<file path="src/rtl/square_channel_ctrl_pkg.sv">
// Shared definitions for the square channel controller: register map, frame-step
// decode masks, field widths and the frequency-sweep arithmetic.
package square_channel_ctrl_pkg;

  localparam int FREQ_W = 11;
  localparam int VOL_W  = 4;
  localparam int LEN_W  = 7;

  localparam logic [2:0] ADDR_SWEEP    = 3'd0;
  localparam logic [2:0] ADDR_DUTY_LEN = 3'd1;
  localparam logic [2:0] ADDR_ENVELOPE = 3'd2;
  localparam logic [2:0] ADDR_FREQ_LO  = 3'd3;
  localparam logic [2:0] ADDR_FREQ_HI  = 3'd4;

  // Bit n set means frame step n produces that clock.
  localparam logic [7:0] LEN_STEPS   = 8'b0101_0101;
  localparam logic [7:0] SWEEP_STEPS = 8'b0100_0100;
  localparam logic [2:0] ENV_STEP    = 3'd7;

  typedef struct packed {
    logic [2:0] period;
    logic       negate;
    logic [2:0] shift;
  } sweep_cfg_t;

  typedef struct packed {
    logic [VOL_W-1:0] init_vol;
    logic             up;
    logic [2:0]       period;
  } env_cfg_t;

  // 12-bit so an upward overflow shows in bit 11; subtraction cannot underflow.
  function automatic logic [11:0] sweep_calc(input logic [FREQ_W-1:0] shadow,
                                             input logic negate,
                                             input logic [2:0] shift);
    logic [11:0] base;
    logic [11:0] delta;
    base  = {1'b0, shadow};
    delta = base >> shift;
    return negate ? (base - delta) : (base + delta);
  endfunction

  function automatic logic sweep_overflows(input logic [FREQ_W-1:0] shadow,
                                           input logic negate,
                                           input logic [2:0] shift);
    logic [11:0] res;
    res = sweep_calc(shadow, negate, shift);
    return res[11];
  endfunction

endpackage

</file>
<file path="src/rtl/sound_envelope.sv">
// Volume envelope shared by the sound channels: period timer, saturating
// volume step and trigger reload.
module sound_envelope
  import square_channel_ctrl_pkg::*;
(
  input  logic             I_BITCLK,
  input  logic             I_RESET_N,
  input  logic             env_clk,
  input  logic             trigger,
  input  env_cfg_t         cfg,
  output logic [VOL_W-1:0] volume
);

  logic [2:0]       timer_reg, timer_next;
  logic [VOL_W-1:0] vol_reg, vol_next;

  always_comb begin
    timer_next = timer_reg;
    vol_next   = vol_reg;
    if (trigger) begin
      timer_next = cfg.period;
      vol_next   = cfg.init_vol;
    end else if (env_clk && (cfg.period != 3'd0)) begin
      // A timer of 0 (never loaded) expires on its first clock rather than wrapping.
      if (timer_reg <= 3'd1) begin
        timer_next = cfg.period;
        if (cfg.up && (vol_reg != 4'd15))
          vol_next = vol_reg + 4'd1;
        else if (!cfg.up && (vol_reg != 4'd0))
          vol_next = vol_reg - 4'd1;
      end else begin
        timer_next = timer_reg - 3'd1;
      end
    end
  end

  always_ff @(posedge I_BITCLK or negedge I_RESET_N) begin
    if (!I_RESET_N) begin
      timer_reg <= '0;
      vol_reg   <= '0;
    end else begin
      timer_reg <= timer_next;
      vol_reg   <= vol_next;
    end
  end

  assign volume = vol_reg;

endmodule

</file>
<file path="src/rtl/square_channel_ctrl.sv">
// Square-wave channel control: register file, frame sequencer, length counter
// and frequency sweep; the envelope lives in sound_envelope.
module square_channel_ctrl
  import square_channel_ctrl_pkg::*;
(
  input  logic              I_BITCLK,
  input  logic              I_RESET_N,
  input  logic              I_FRAME_TICK,
  input  logic              I_WR_EN,
  input  logic [2:0]        I_WR_ADDR,
  input  logic [7:0]        I_WR_DATA,
  output logic [FREQ_W-1:0] O_FREQUENCY,
  output logic [1:0]        O_DUTY_CYCLE,
  output logic [VOL_W-1:0]  O_VOLUME,
  output logic              O_WAVEFORM_EN,
  output logic              O_ACTIVE
);

  sweep_cfg_t        sweep_cfg_reg, sweep_cfg_next;
  env_cfg_t          env_cfg_reg, env_cfg_next;
  logic [1:0]        duty_reg, duty_next;
  logic              len_en_reg, len_en_next;
  logic [FREQ_W-1:0] freq_reg, freq_next;
  logic [FREQ_W-1:0] shadow_reg, shadow_next;
  logic [3:0]        sweep_timer_reg, sweep_timer_next;
  logic [LEN_W-1:0]  length_cnt_reg, length_cnt_next;
  logic [2:0]        step_reg;
  logic              enable_reg, enable_next;

  logic wr_sweep, wr_duty, wr_env, wr_lo, wr_hi, trigger;
  logic len_clk, sweep_clk, env_clk;
  logic [3:0]  sweep_reload;
  logic [11:0] calc_a;
  logic sweep_ovf, trig_ovf, len_expire, dac_on_next;

  assign wr_sweep = I_WR_EN && (I_WR_ADDR == ADDR_SWEEP);
  assign wr_duty  = I_WR_EN && (I_WR_ADDR == ADDR_DUTY_LEN);
  assign wr_env   = I_WR_EN && (I_WR_ADDR == ADDR_ENVELOPE);
  assign wr_lo    = I_WR_EN && (I_WR_ADDR == ADDR_FREQ_LO);
  assign wr_hi    = I_WR_EN && (I_WR_ADDR == ADDR_FREQ_HI);
  assign trigger  = wr_hi && I_WR_DATA[7];

  // Clocks are decoded from the step value before this tick's increment.
  assign len_clk   = I_FRAME_TICK && LEN_STEPS[step_reg];
  assign sweep_clk = I_FRAME_TICK && SWEEP_STEPS[step_reg];
  assign env_clk   = I_FRAME_TICK && (step_reg == ENV_STEP);

  assign sweep_reload = (sweep_cfg_reg.period == 3'd0) ? 4'd8 : {1'b0, sweep_cfg_reg.period};

  always_comb begin
    sweep_cfg_next = sweep_cfg_reg;
    env_cfg_next   = env_cfg_reg;
    duty_next      = duty_reg;
    len_en_next    = len_en_reg;
    if (wr_sweep) sweep_cfg_next = I_WR_DATA[6:0];
    if (wr_env)   env_cfg_next   = I_WR_DATA;
    if (wr_duty)  duty_next      = I_WR_DATA[7:6];
    if (wr_hi)    len_en_next    = I_WR_DATA[6];
  end

  always_comb begin
    freq_next        = freq_reg;
    shadow_next      = shadow_reg;
    sweep_timer_next = sweep_timer_reg;
    calc_a           = '0;
    sweep_ovf        = 1'b0;
    trig_ovf         = 1'b0;
    if (wr_lo) freq_next[7:0]  = I_WR_DATA;
    if (wr_hi) freq_next[10:8] = I_WR_DATA[2:0];
    if (trigger) begin
      shadow_next      = freq_next;
      sweep_timer_next = sweep_reload;
      trig_ovf         = (sweep_cfg_reg.shift != 3'd0) &&
                         sweep_overflows(freq_next, sweep_cfg_reg.negate, sweep_cfg_reg.shift);
    end else if (sweep_clk) begin
      if (sweep_timer_reg <= 4'd1) begin
        sweep_timer_next = sweep_reload;
        if (sweep_cfg_reg.period != 3'd0) begin
          calc_a = sweep_calc(shadow_reg, sweep_cfg_reg.negate, sweep_cfg_reg.shift);
          if (calc_a[11]) begin
            sweep_ovf = 1'b1;
          end else if (sweep_cfg_reg.shift != 3'd0) begin
            shadow_next = calc_a[FREQ_W-1:0];
            // A same-cycle frequency write is the later writer of the output.
            if (!(wr_lo || wr_hi)) freq_next = calc_a[FREQ_W-1:0];
            sweep_ovf = sweep_overflows(calc_a[FREQ_W-1:0], sweep_cfg_reg.negate,
                                        sweep_cfg_reg.shift);
          end
        end
      end else begin
        sweep_timer_next = sweep_timer_reg - 4'd1;
      end
    end
  end

  always_comb begin
    length_cnt_next = length_cnt_reg;
    len_expire      = 1'b0;
    if (wr_duty) begin
      length_cnt_next = 7'd64 - {1'b0, I_WR_DATA[5:0]};
    end else if (trigger && (length_cnt_reg == '0)) begin
      length_cnt_next = 7'd64;
    end else if (len_clk && len_en_reg && (length_cnt_reg != '0)) begin
      length_cnt_next = length_cnt_reg - 7'd1;
      len_expire      = (length_cnt_reg == 7'd1);
    end
  end

  always_comb begin
    dac_on_next = (env_cfg_next.init_vol != 4'd0) || env_cfg_next.up;
    enable_next = enable_reg;
    if (len_expire || sweep_ovf) enable_next = 1'b0;
    if (trigger)                 enable_next = !trig_ovf;
    if (!dac_on_next)            enable_next = 1'b0;
  end

  always_ff @(posedge I_BITCLK or negedge I_RESET_N) begin
    if (!I_RESET_N) begin
      sweep_cfg_reg   <= '0;
      env_cfg_reg     <= '0;
      duty_reg        <= '0;
      len_en_reg      <= 1'b0;
      freq_reg        <= '0;
      shadow_reg      <= '0;
      sweep_timer_reg <= '0;
      length_cnt_reg  <= '0;
      step_reg        <= '0;
      enable_reg      <= 1'b0;
    end else begin
      sweep_cfg_reg   <= sweep_cfg_next;
      env_cfg_reg     <= env_cfg_next;
      duty_reg        <= duty_next;
      len_en_reg      <= len_en_next;
      freq_reg        <= freq_next;
      shadow_reg      <= shadow_next;
      sweep_timer_reg <= sweep_timer_next;
      length_cnt_reg  <= length_cnt_next;
      enable_reg      <= enable_next;
      if (I_FRAME_TICK) step_reg <= step_reg + 3'd1;
    end
  end

  sound_envelope u_envelope (
    .I_BITCLK  (I_BITCLK),
    .I_RESET_N (I_RESET_N),
    .env_clk   (env_clk),
    .trigger   (trigger),
    .cfg       (env_cfg_reg),
    .volume    (O_VOLUME)
  );

  assign O_FREQUENCY   = freq_reg;
  assign O_DUTY_CYCLE  = duty_reg;
  assign O_WAVEFORM_EN = enable_reg;
  assign O_ACTIVE      = enable_reg;

endmodule

</file>
<file path="config.mk">
export PLATFORM = asap7
export DESIGN_NAME = square_channel_ctrl
export DESIGN_NICKNAME = d
export VERILOG_FILES = /design/src/rtl/square_channel_ctrl_pkg.sv /design/src/rtl/sound_envelope.sv /design/src/rtl/square_channel_ctrl.sv
export SDC_FILE = /design/constraint.sdc
export NUM_CORES = 1
export LEC_CHECK = 0
export ABC_AREA = 1
export BUFFER_PORTS_ARGS = -buffer_cell BUFx2_ASAP7_75t_R
export CORE_UTILIZATION = 42
export CORNER = BC
export CTS_CLUSTER_DIAMETER = 50
export DETAILED_ROUTE_END_ITERATION = 16
export PLACE_DENSITY = 0.65
export SLEW_MARGIN = 10
export SYNTH_ARGS = -nofsm -noshare
export SYNTH_HDL_FRONTEND = slang
export SYNTH_SLANG_ARGS = --single-unit
</file>
<file path="constraint.sdc">
# times in ps, capacitances in fF
create_clock -name I_BITCLK -period 860 [get_ports I_BITCLK]
set_input_delay 0 -clock I_BITCLK [delete_from_list [all_inputs] [get_ports I_BITCLK]]
set_output_delay 0 -clock I_BITCLK [all_outputs]
set_load 10 [all_outputs]
</file>
---- Yosys cells after proc, flatten, opt, wreduce, memory -nomap -nowiden ----
Memories as Yosys holds them, arrays and structs flattened.
Cells that the tools add are included.
Widths: inputs -> output; s select.
storage, ports and cells
  logic and storage cells ................. 135
  memory bits (read-only) ................. 16
  memories ................................ 2
  register bits ........................... 62
  input bits .............................. 15
  output and inout port bits .............. 19
cells by class
  equal/unequal tests ..................... 9
  reduce and logical (&&, ||, !) cells .... 40
  multiplexer cells ....................... 49
  add/sub/neg operators ................... 13
  order comparisons ....................... 3
  shift operators ......................... 3
memories
  name              depth  width  rd ports  clocked after Yosys merged registers in  write ports  RTL line                   source
  (name not given)  8      1      1         0                                        0            square_channel_ctrl.sv:45  assign sweep_clk = I_FRAME_TICK && SWEEP_STEPS[step_reg];
  (name not given)  8      1      1         0                                        0            square_channel_ctrl.sv:44  assign len_clk = I_FRAME_TICK && LEN_STEPS[step_reg];
operators with widths
  operator             count
  $mux 11              13
  $add 11x12->12       3
  $mux 12              3
  $mux 4               9
  $shr 11x3->12        3
  $sub 11x12->12       3
  $mux 7               3
  $logic_and 1x1->1    16
  $mux 8               2
  $mux 1               15
  $reduce_bool 3->1    5
  $mux 3               4
  $reduce_bool 2->1    6
  $reduce_bool 4->1    2
  $sub 4x1->4 const B  2
  $eq 7x1->1 const B   1
  $logic_not 7->1      1
  $reduce_bool 7->1    1
  $sub 7x1->7 const B  1
  $sub 7x6->7 const A  1
  $eq 3x2->1 const B   2
  $eq 3x3->1 const B   2
  $logic_not 3->1      2
  $reduce_and 5->1     1
  13 further kinds     16

---- Longest topological paths before layout ----
Gate-level depths: netlist of run 1.
  depth after elaboration ................. 16
  gate-level depth with buffers ........... 39
  mapped depth without buffers ............ 37

---- Cells and area by module ----
A second synthesis of run 1 with hierarchy kept.
unflattened totals
  cell total of the unflattened synthesis .. 1,036
  area total of the unflattened synthesis .. 117.340 µm²
by module, submodules not included
  module               seq. area each (µm²)  cells each  instances  area each (µm²)
  square_channel_ctrl  20.849                957         1          107.615
  sound_envelope       2.654                 79          1          9.725

---- Worst setup path after synthesis of run 1 ----
Ideal clock, no wire load.
  kind .................................... reg-to-reg
  from .................................... reg sweep_cfg_reg[0] in the netlist's numbering
  to ...................................... reg enable_reg, in the netlist O_ACTIVE
  setup slack ............................. 216.4 ps
  cell stages (with the launch flop) ...... 39
  arrival ................................. 628.7 ps
  setup time .............................. 14.9 ps
  path through ............................ DFFASRHQNx1 BUFx12f INVx8 BUFx12f NOR2x2 OAI21x1 AOI21x1 NOR2x2 NOR2x1 XOR2x2 FAx1 AND2x2 INVx1 AOI21x1 AOI21x1 OAI21x1 NAND2x1 OAI21x1 (+3 left out) INVx1 AND3x1 AOI21x1 OAI21x1 NOR2x2 NAND2x1 OAI21x1 INVx2 NAND2x2 AOI21x1 NOR2x1 NAND2x1 NOR2x1 AOI21x1 OAI21x1 AOI21x1 NAND2x1 NAND2x2
between the ends
  word-level cells in the longest chain between the ends .. 14
  elaborated cells on any way between the ends .. 26
  those cells by class .................... add/sub (6); eq/ne (1); shift (3); mux (12); reduce/logical (4)
ends and longest elaborated chain
  element                                           RTL line                       source
  start: declaration                                square_channel_ctrl.sv:19      sweep_cfg_t sweep_cfg_reg, sweep_cfg_next;
  start signal: assignment                          square_channel_ctrl.sv:130     sweep_cfg_reg <= sweep_cfg_next;
  $shr 11x3->12                                     square_channel_ctrl_pkg.sv:39  delta = base >> shift;
  $add 11x12->12 or $sub 11x12->12 (tied branches)  square_channel_ctrl_pkg.sv:40  return negate ? (base - delta) : (base + delta);
  $mux 12                                           square_channel_ctrl_pkg.sv:40
  $shr 11x3->12                                     square_channel_ctrl_pkg.sv:39
  $add 11x12->12 or $sub 11x12->12 (tied branches)  square_channel_ctrl_pkg.sv:40
  $mux 12                                           square_channel_ctrl_pkg.sv:40
  $mux 1                                            square_channel_ctrl.sv:82      end else if (sweep_cfg_reg.shift != 3'd0) begin
  $mux 1                                            square_channel_ctrl.sv:80      if (calc_a[11]) begin
  $mux 1                                            square_channel_ctrl.sv:78      if (sweep_cfg_reg.period != 3'd0) begin
  $mux 1                                            square_channel_ctrl.sv:76      if (sweep_timer_reg <= 4'd1) begin
  $mux 1                                            square_channel_ctrl.sv:75      end else if (sweep_clk) begin
  $mux 1                                            square_channel_ctrl.sv:70      if (trigger) begin
  $logic_or 1x1->1                                  square_channel_ctrl.sv:112     if (len_expire || sweep_ovf) enable_next = 1'b0;
  $ne 3x2->1 (no line)                              --
  end signal: assignment                            square_channel_ctrl.sv:138     enable_reg <= enable_next;
  end: declaration                                  square_channel_ctrl.sv:28      logic enable_reg, enable_next;
Several ways; a longest one is shown, not always the timed one.
A chain may end at the register's enable or synchronous reset.

---- Worst setup path in the final report of run 1 ----
Ends and elaborated chain as after synthesis.

==> results.sh, run 1 <==
export IMPL_yosysWarnings=1
export IMPL_critPathBufInv=6
export IMPL_rows=62
export IMPL_finalClockSkew_ps=2.684
export IMPL_insertion_delay_ps=46
export IMPL_tightest_slew_ps=220.0
export IMPL_syn2layout_area_growth_pct=6.981
export IMPL_synth_area_per_cell_um2=0.1124
export IMPL_fin_crit_ps=768.4
export IMPL_dr_pass1_iters=4
export IMPL_critPathTopFamily="simple AND/OR/NAND/NOR gates"
export IMPL_yosys_area_top_type="DFFASRHQNx1"
export IMPL_top_layer_used="M5"
export IMPL_netlist_area_um2=119.3
export IMPL_worst_path_stages=36
export IMPL_ff2ff_path_depth=36
export IMPL_track_usage_pct=9.406
export IMPL_core_um2=281.1
export IMPL_port_buffers=33
export IMPL_grt_overflow=0
export IMPL_final_net_count=1167
export IMPL_vias_per_cell=7.340
export IMPL_grt_pass1_wl_mm=4.330
export IMPL_fin_crit_sh_pct=89.35
export IMPL_crit_type="flop to flop"
export IMPL_fillCellCount=1548
export IMPL_max_freq_ghz=1.301
export IMPL_cts_buffers=9
export IMPL_io_pin_count=34
export IMPL_dieArea_um2=355.3
export IMPL_drive_gt1_share_pct=19.86
export IMPL_ys_seq_area_share_pct=19.71
export IMPL_via_count=9373
export IMPL_rsz0062_at_grt="false"
export IMPL_grt_max_degree=63
export IMPL_min_path_type="primary input to async pin"
export IMPL_ys_ff_latch=62
export IMPL_synth_top_cell_area_share_pct=19.71
export IMPL_dp_hpwl_mm=2.087
export IMPL_drv_slew=0
export IMPL_report_final_setup_viol=0
export IMPL_whs_ps=-2.934
export IMPL_seqCellArea_um2=23.50
export IMPL_synth_distinct_cells=43
export IMPL_multi_input_area_um2=84.18
export IMPL_cts_tree="built"
export IMPL_route_m4_wl_um=217
export IMPL_hold_viol_final=5
export IMPL_die_h_um=18.85
export IMPL_synth_common_cells="142 x INVx1, 140 x NOR2x1, 127 x NAND2x1"
export IMPL_grt_pass1_vias=8330
export IMPL_max_slew_margin_pct=31.26
export IMPL_wl_m2_mm=1.086
export IMPL_htree_levels=3
export IMPL_routedWlPerCell_um=2.176
export IMPL_cts_num_sinks=62
export IMPL_syn_inst=1061
export IMPL_drc_errors=0
export IMPL_path_common_cell="AOI21x1"
export IMPL_synth_ff_type="DFFASRHQNx1"
export IMPL_drt_wl_total_mm=2.779
export IMPL_synth_area_leaders="DFFASRHQNx1 20%, NOR2x1 10%, AOI21x1 9.7%, OAI21x1 9.6%, NAND2x1 9.3%"
export IMPL_start_kind="flop"
export IMPL_detail_route_antenna_nets=0
export IMPL_async_reset_ff_share_pct=100.0
export IMPL_endpoint_kind="flop"
export IMPL_cts_clk_slew_worst_paths_ps=16
export IMPL_post_cts_setup_buffers=0
export IMPL_tns_ps=0
export IMPL_status="complete, but fails checks"
export IMPL_max_stage_delay_ps=65
export IMPL_gp_congestion=0.6000
export IMPL_die_x_um=18.85
export IMPL_cts_buffer_depth=2
export IMPL_drv_cap=0
export IMPL_antenna_cells=0
export IMPL_worst_path_max_delay_cell="FAx1"
export IMPL_arrival_ps=802
export IMPL_drtIter0Drc=131
export IMPL_violations="hold timing"
export IMPL_worstPathMaxFanout=53
export IMPL_root_buffer="BUFx4"
export IMPL_yosysMostFrequentCell="INVx1"
export IMPL_wl_m3_mm=1.432
export IMPL_required_ps=893
export IMPL_start_util_pct=42.42
==> per-stage QoR <==
stage | cells | setup WS (ps) | util, % | hold WS, ps | instance area, um2
6_report | 1277 | 91.62 | 45.38 | -2.934 | 127.6
5_1_grt | 1277 | 69.29 | 45.38 | 0.06518 | 127.6
4_1_cts | 1277 | 105.8 | 45.38 | 0.1832 | 127.6
3_5_place_dp | 1237 | 110.8 | 44.11 | 20.76 | 124.0
3_3_place_gp | 1237 | 122.2 | 44.11 | 21.01 | 124.0
2_1_floorplan | 1122 | 216.4 | - | -16.90 | 121.9
==> per-layer routing <==
metal | vias up | GRT usage (%)
M5 | 0 | 1.276
M7 | - | 0
M2 | 5248 | 22.36
M3 | 493 | 20.33
M6 | 0 | 0
M1 | 3586 | -
M4 | 46 | 1.264
==> what timing repair did <==
action / 4_1_cts / 5_1_grt
endpoints found under the setup margin: 0 / 0
hold endpoints to repair: 36 / 0
hold buffers: 25 / 0
gates resized for setup: 0 / 0
==> logic make-up (layout without fill, tap and decap cells) <==
group           after synthesis  in the layout  synth area share [%]
flops                        62             62                 19.71
compound gates              348            348                 32.27
other cells                   1             62               0.03668
buf+inv                     201            232                 9.659
xor+xnor                     36             36                 4.854
fa+ha+maj                     7              7                0.9537
simple gates                406            406                 32.52
==> worst register-to-register path, delay by kind of cell, from the launching register on <==
| kind | cells | stage delay, ps |
|---|---|---|
| AO/OA/AOI/OAI | 14 | 178 |
| XOR/XNOR | 1 | 23 |
| adder cells (fa/ha/maj) | 2 | 96 |
| buffers and inverters | 6 | 143 |
| flip-flops | 1 | 62 |
| AND/OR/NAND/NOR | 13 | 254 |
==> path summary, 6_finish.rpt <==
path                                                     startpoint                             endpoint  slack [ps]
min in group I_BITCLK                                  I_WR_DATA[6]         sweep_cfg_reg[6]$_DFFE_PN0P_           2
worst min register to register  u_envelope.timer_reg[0]$_DFFE_PN0P_  u_envelope.timer_reg[0]$_DFFE_PN0P_          41
worst max-delay path                   sweep_cfg_reg[0]$_DFFE_PN0P_                 O_ACTIVE$_DFFE_PN0P_          92
worst min-delay path                                      I_RESET_N     u_envelope.volume[3]$_DFFE_PN0P_          -3
worst max register to register         sweep_cfg_reg[0]$_DFFE_PN0P_                 O_ACTIVE$_DFFE_PN0P_          92
max in group asynchronous                                 I_RESET_N             O_FREQUENCY[9]$_DFF_PN0_         814
==> placed cells by master, fill, tap and decap left out, drive strengths merged, types with 9 or more instances in the layout <==
| master | Yosys | layout |
|---|---|---|
| OR2 | 9 | 9 |
| DFFASRHQN | 62 | 62 |
| OAI21 | 98 | 98 |
| TIEHI | 1 | 62 |
| XOR2 | 31 | 31 |
| AO32 | 10 | 10 |
| OA21 | 28 | 28 |
| NAND3 | 21 | 21 |
| AOI21 | 99 | 99 |
| NAND2 | 136 | 136 |
| AND3 | 34 | 34 |
| BUF | 49 | 78 |
| AO21 | 84 | 84 |
| AO221 | 14 | 14 |
| NOR2 | 154 | 154 |
| INV | 152 | 154 |
| AND2 | 37 | 37 |
==> area by class of cell <==
type                    instances  share of cell area, %
clock buffers                  13                  1.234
inverters                     152                  5.417
multi-input cells             797                  65.99
clock inverters                 2                 0.1371
tie cells                      62                  2.126
well taps                     124                  2.834
repair buffers                 65                  3.840
flip-flops and latches         62                  18.42
Power of run 1 is not shown: default switching activity piles up to over one toggle a cycle in this logic, so the estimate is an artifact.
==> run 2, diff against run 1 <==
--- a/config.mk
+++ b/config.mk
@@ -6,7 +6,8 @@
 export NUM_CORES = 1
 export LEC_CHECK = 0
 export ABC_AREA = 1
-export BUFFER_PORTS_ARGS = -buffer_cell BUFx2_ASAP7_75t_R
+export BUFFER_PORTS_ARGS = -buffer_cell BUFx4_ASAP7_75t_R
+export CORE_ASPECT_RATIO = 1.75
 export CORE_UTILIZATION = 42
 export CORNER = BC
 export CTS_CLUSTER_DIAMETER = 50
==> run 2 against run 1 <==
The flow now finishes without violations. Core utilization grew 0.98 points. Flip-flop and latch count is the same. Routed wire length is 3.2% higher. Setup slack got worse by 32 ps. Critical endpoint unchanged.
==> results.sh, run 2 (synthesis gave the netlist of run 1 again) <==
export IMPL_status="finished clean"
export IMPL_drc_errors=0
export IMPL_io_pin_count=34
export IMPL_insertion_delay_ps=43
export IMPL_syn2layout_area_growth_pct=9.231
export IMPL_arrival_ps=828
export IMPL_finalClockSkew_ps=3.402
export IMPL_die_x_um=14.74
export IMPL_detail_route_antenna_nets=0
export IMPL_grt_max_degree=55
export IMPL_cts_clk_slew_worst_paths_ps=13
export IMPL_dp_hpwl_mm=2.279
export IMPL_max_freq_ghz=1.250
export IMPL_fin_crit_sh_pct=93.01
export IMPL_tightest_slew_ps=192.6
export IMPL_gp_congestion=0.5595
export IMPL_port_buffers=33
export IMPL_required_ps=888
export IMPL_endpoint_kind="flop"
export IMPL_tns_ps=0
export IMPL_grt_pass1_vias=8641
export IMPL_cts_num_sinks=62
export IMPL_hold_viol_final=0
export IMPL_mostFrequentLayoutCell="INVx1"
export IMPL_worst_path_max_delay_cell="DFFASRHQNx1"
export IMPL_path_common_cell="AOI21x1"
export IMPL_dp_slack_ps=76.86
export IMPL_max_slew_margin_pct=39.81
export IMPL_worstPathMaxFanout=44
export IMPL_track_usage_pct=10.03
export IMPL_fillCellCount=1565
export IMPL_start_util_pct=42.44
export IMPL_post_cts_setup_buffers=0
export IMPL_stdcell_area_um2=130.3
export IMPL_mostFrequentLayoutCells="142 x INVx1, 140 x NOR2x1, 127 x NAND2x1"
export IMPL_drv_slew=0
export IMPL_grt_pass1_wl_mm=4.467
export IMPL_dr_pass1_iters=4
export IMPL_start_kind="flop"
export IMPL_drtIter0Drc=166
export IMPL_crit_type="flop to flop"
export IMPL_cts_resized=0
export IMPL_htree_levels=3
export IMPL_setup_ws_ps=60.08
export IMPL_max_stage_delay_ps=88
export IMPL_vias_per_cell=6.927
export IMPL_dieArea_um2=358.0
export IMPL_cts_tree="built"
export IMPL_via_count=9116
export IMPL_final_net_count=1165
export IMPL_grt_overflow=0
export IMPL_antenna_cells=0
export IMPL_drt_wl_total_mm=2.867
export IMPL_rows=82
export IMPL_rrSetupSlack_ps=60
export IMPL_place_area_um2=126.0
export IMPL_fin_crit_ps=799.9
export IMPL_root_buffer="BUFx8"
export IMPL_cts_buffers=9
export IMPL_rsz0062_at_grt="false"
export IMPL_drv_cap=0
export IMPL_min_path_type="primary input to flop"
export IMPL_die_h_um=24.29
export IMPL_core_um2=281.0
export IMPL_cts_hold_buffers=24
export IMPL_cts_buffer_depth=2
export IMPL_drive_gt1_share_pct=19.79
export IMPL_routedWlPerCell_um=2.179
export IMPL_report_final_setup_viol=0
==> run 2: cell types whose count changed in the layout (fill, tap and decap cells not counted) <==
cell and delta:
CKINVDCx5p33 +1, BUFx4 +24, BUFx12 -1, INVx4 +1, BUFx8 +7, BUFx3 -1, INVx5 +3, BUFx2 -35
==> run 2: routing by layer <==
metal  vias to the layer above  wire [um]  GRT usage, %
M1                        3583          -             -
M2                        5127        888         18.37
M3                         366       1751         25.46
M4                          40        166         1.551
M5                           0         61         2.173
M6                           0          0             0
M7                           -          0             0
==> run 2: through the flow <==
step	hold WS [ps]	utilization, %	cells
detailed placement	22.97	44.86	1276
global route	1.390	46.36	1316
CTS	0.04163	46.36	1316
finish	2.822	46.36	1316
floorplan	-16.90	-	1122
global placement	22.93	44.86	1276
==> run 2: layout make-up <==
class                   count  area, um2  area share, %
multi-input cells         797      84.18          64.63
flip-flops and latches     62      23.50          18.04
inverters                 152      6.911          5.306
repair buffers             63      5.701          4.377
well taps                 164      4.782          3.671
tie cells                  62      2.712          2.082
clock buffers               9      1.575          1.209
clock inverters             7     0.8894         0.6828
==> run 2: path summary, 6_finish.rpt <==
check,depth (start not counted),endpoint,startpoint
min in group asynchronous,5,O_DUTY_CYCLE[0]$_DFFE_PN0P_,I_RESET_N
worst max-delay path,36,O_ACTIVE$_DFFE_PN0P_,sweep_cfg_reg[0]$_DFFE_PN0P_
max in group asynchronous,5,O_ACTIVE$_DFFE_PN0P_,I_RESET_N
worst max register to register,36,O_ACTIVE$_DFFE_PN0P_,sweep_cfg_reg[0]$_DFFE_PN0P_
worst min register to register,1,u_envelope.timer_reg[0]$_DFFE_PN0P_,u_envelope.timer_reg[0]$_DFFE_PN0P_
worst min-delay path,4,sweep_cfg_reg[3]$_DFFE_PN0P_,I_WR_DATA[3]
==> run 2: worst max-delay path: cells and delay by family (launching register included) <==
| family | cells | cell delay (ps) |
|---|---|---|
| simple gates | 13 | 231 |
| compound gates | 14 | 172 |
| buf+inv | 6 | 148 |
| fa+ha+maj | 2 | 100 |
| flops | 1 | 88 |
| xor+xnor | 1 | 23 |
Power of run 2 is left out for the same reason.
==> run 3, diff against run 2 <==
==> constraint.sdc (replaced) <==
# times in ps, capacitances in fF
create_clock -name I_BITCLK -period 860 [get_ports I_BITCLK]
set_input_delay 129 -clock I_BITCLK [delete_from_list [all_inputs] [get_ports I_BITCLK]]
set_output_delay 129 -clock I_BITCLK [all_outputs]
set_load 10 [all_outputs]
==> run 3 against run 2 <==
Via count decreased by 1.4%. Flip-flop and latch count did not move. Final area down 1.3%. Core utilization decreased by 0.62 points. Critical path depth unchanged. Setup slack improved by 0.97 ps. Sequential share of layout area rose by 0.25 points. Routed wire length is 1.6% lower. Highest routed layer unchanged.
==> results.sh, run 3 (synthesis gave the netlist of run 1 again) <==
export IMPL_cts_num_sinks=62
export IMPL_crit_type="flop to flop"
export IMPL_grt_pass1_wl_mm=4.408
export IMPL_rows=82
export IMPL_tightest_slew_ps=161.8
export IMPL_critPathBufInv=4
export IMPL_post_cts_setup_buffers=0
export IMPL_die_h_um=24.29
export IMPL_insertion_delay_ps=43
export IMPL_core_um2=281.0
export IMPL_required_ps=888
export IMPL_min_path_cells=1
export IMPL_ff2ff_path_depth=36
export IMPL_max_freq_ghz=1.252
export IMPL_placedCellCount=1276
export IMPL_dieArea_um2=358.0
export IMPL_route_m4_wl_um=160
export IMPL_cts_buffer_depth=2
export IMPL_cts_resized=0
export IMPL_fin_crit_ps=799.0
export IMPL_track_usage_pct=9.880
export IMPL_grt_pass1_vias=8514
export IMPL_root_buffer="BUFx8"
export IMPL_dp_slack_ps=76.86
export IMPL_fillCellCount=1563
export IMPL_grt_max_degree=63
export IMPL_final_net_count=1141
export IMPL_worst_path_stages=36
export IMPL_htree_levels=3
export IMPL_start_util_pct=42.44
export IMPL_finalClockSkew_ps=3.264
export IMPL_report_final_setup_viol=0
export IMPL_max_slew_margin_pct=49.44
export IMPL_mostFrequentLayoutCells="142 x INVx1, 140 x NOR2x1, 127 x NAND2x1"
export IMPL_die_x_um=14.74
export IMPL_path_common_cell="AOI21x1"
export IMPL_start_kind="flop"
export IMPL_fin_crit_sh_pct=92.90
export IMPL_detail_route_antenna_nets=0
export IMPL_io_pin_count=34
export IMPL_drt_wl_total_mm=2.820
export IMPL_rrSetupSlack_ps=61
export IMPL_setup_ws_ps=61.04
export IMPL_rsz0062_at_grt="false"
export IMPL_endpoint_kind="flop"
export IMPL_dr_pass1_iters=5
export IMPL_mostFrequentLayoutCell="INVx1"
export IMPL_wl_m2_um=887
export IMPL_arrival_ps=827
export IMPL_tns_ps=0
export IMPL_worstPathMaxFanout=44
export IMPL_cts_hold_buffers=0
export IMPL_dp_hpwl_mm=2.279
export IMPL_drv_slew=0
export IMPL_crit_start="sweep_cfg_reg[0]$_DFFE_PN0P_"
export IMPL_drc_errors=0
export IMPL_grt_overflow=0
export IMPL_routedWlPerCell_um=2.183
export IMPL_vias_per_cell=6.959
export IMPL_drive_gt1_share_pct=18.09
export IMPL_drv_cap=0
export IMPL_drtIter0Drc=176
export IMPL_gp_congestion=0.5595
export IMPL_reg2reg_to="O_ACTIVE$_DFFE_PN0P_"
export IMPL_wl_m3_mm=1.717
export IMPL_max_stage_delay_ps=88
export IMPL_critPathTopFamily="simple AND/OR/NAND/NOR gates"
export IMPL_endpoint="O_ACTIVE$_DFFE_PN0P_"
export IMPL_whs_ps=40.45
export IMPL_seqCellArea_um2=23.50
export IMPL_syn2layout_area_growth_pct=7.764
export IMPL_via_count=8991
export IMPL_cts_tree="built"
export IMPL_hold_viol_final=0
export IMPL_r2r_start="sweep_cfg_reg[0]$_DFFE_PN0P_"
export IMPL_layout_cells_non_filler=1292
export IMPL_multi_input_area_um2=84.18
export IMPL_cts_buffers=9
export IMPL_cts_clk_slew_worst_paths_ps=13
export IMPL_status="finished clean"
export IMPL_worst_path_max_delay_cell="DFFASRHQNx1"
export IMPL_antenna_cells=0
export IMPL_port_buffers=33
export IMPL_min_path_type="flop to flop"
## run 3: worst min-delay path by stage
| stage | from | endpoint | slack (ps) |
|---|---|---|---|
| 4_1_cts | u_envelope.timer_reg[0]$_DFFE_PN0P_ | u_envelope.timer_reg[0]$_DFFE_PN0P_ | 41 |
| 5_1_grt | u_envelope.timer_reg[0]$_DFFE_PN0P_ | u_envelope.timer_reg[0]$_DFFE_PN0P_ | 43 |
| 2_1_floorplan | u_envelope.timer_reg[0]$_DFFE_PN0P_ | u_envelope.timer_reg[0]$_DFFE_PN0P_ | 38 |
| 6_report | u_envelope.timer_reg[0]$_DFFE_PN0P_ | u_envelope.timer_reg[0]$_DFFE_PN0P_ | 40 |
| 3_5_place_dp | u_envelope.timer_reg[0]$_DFFE_PN0P_ | u_envelope.timer_reg[0]$_DFFE_PN0P_ | 41 |
| 3_3_place_gp | u_envelope.timer_reg[0]$_DFFE_PN0P_ | u_envelope.timer_reg[0]$_DFFE_PN0P_ | 41 |
## run 3: final cells by class
| class | instances | area share, % |
|---|---|---|
| Tap cell | 164 | 3.721 |
| Timing Repair Buffer | 39 | 3.075 |
| Inverter | 152 | 5.378 |
| Multi-Input combinational cell | 797 | 65.51 |
| Tie cell | 62 | 2.110 |
| Clock inverter | 7 | 0.6921 |
| Sequential cell | 62 | 18.29 |
| Clock buffer | 9 | 1.225 |
## run 3: layer usage
metal,global-route usage (%),vias up,share of wire [%]
M7,0,-,0
M4,1.517,38,5.7
M3,25.00,344,61
M2,18.25,5074,31
M1,-,3535,-
M5,2.071,0,2.0
M6,0,0,0
## run 3: per-stage QoR
step / util [%] / area, um2
2_1_floorplan: - / 121.9
3_3_place_gp: 44.86 / 126.0
3_5_place_dp: 44.86 / 126.0
4_1_cts: 45.74 / 128.5
5_1_grt: 45.74 / 128.5
6_report: 45.74 / 128.5
Power of run 3 is left out for the same reason.
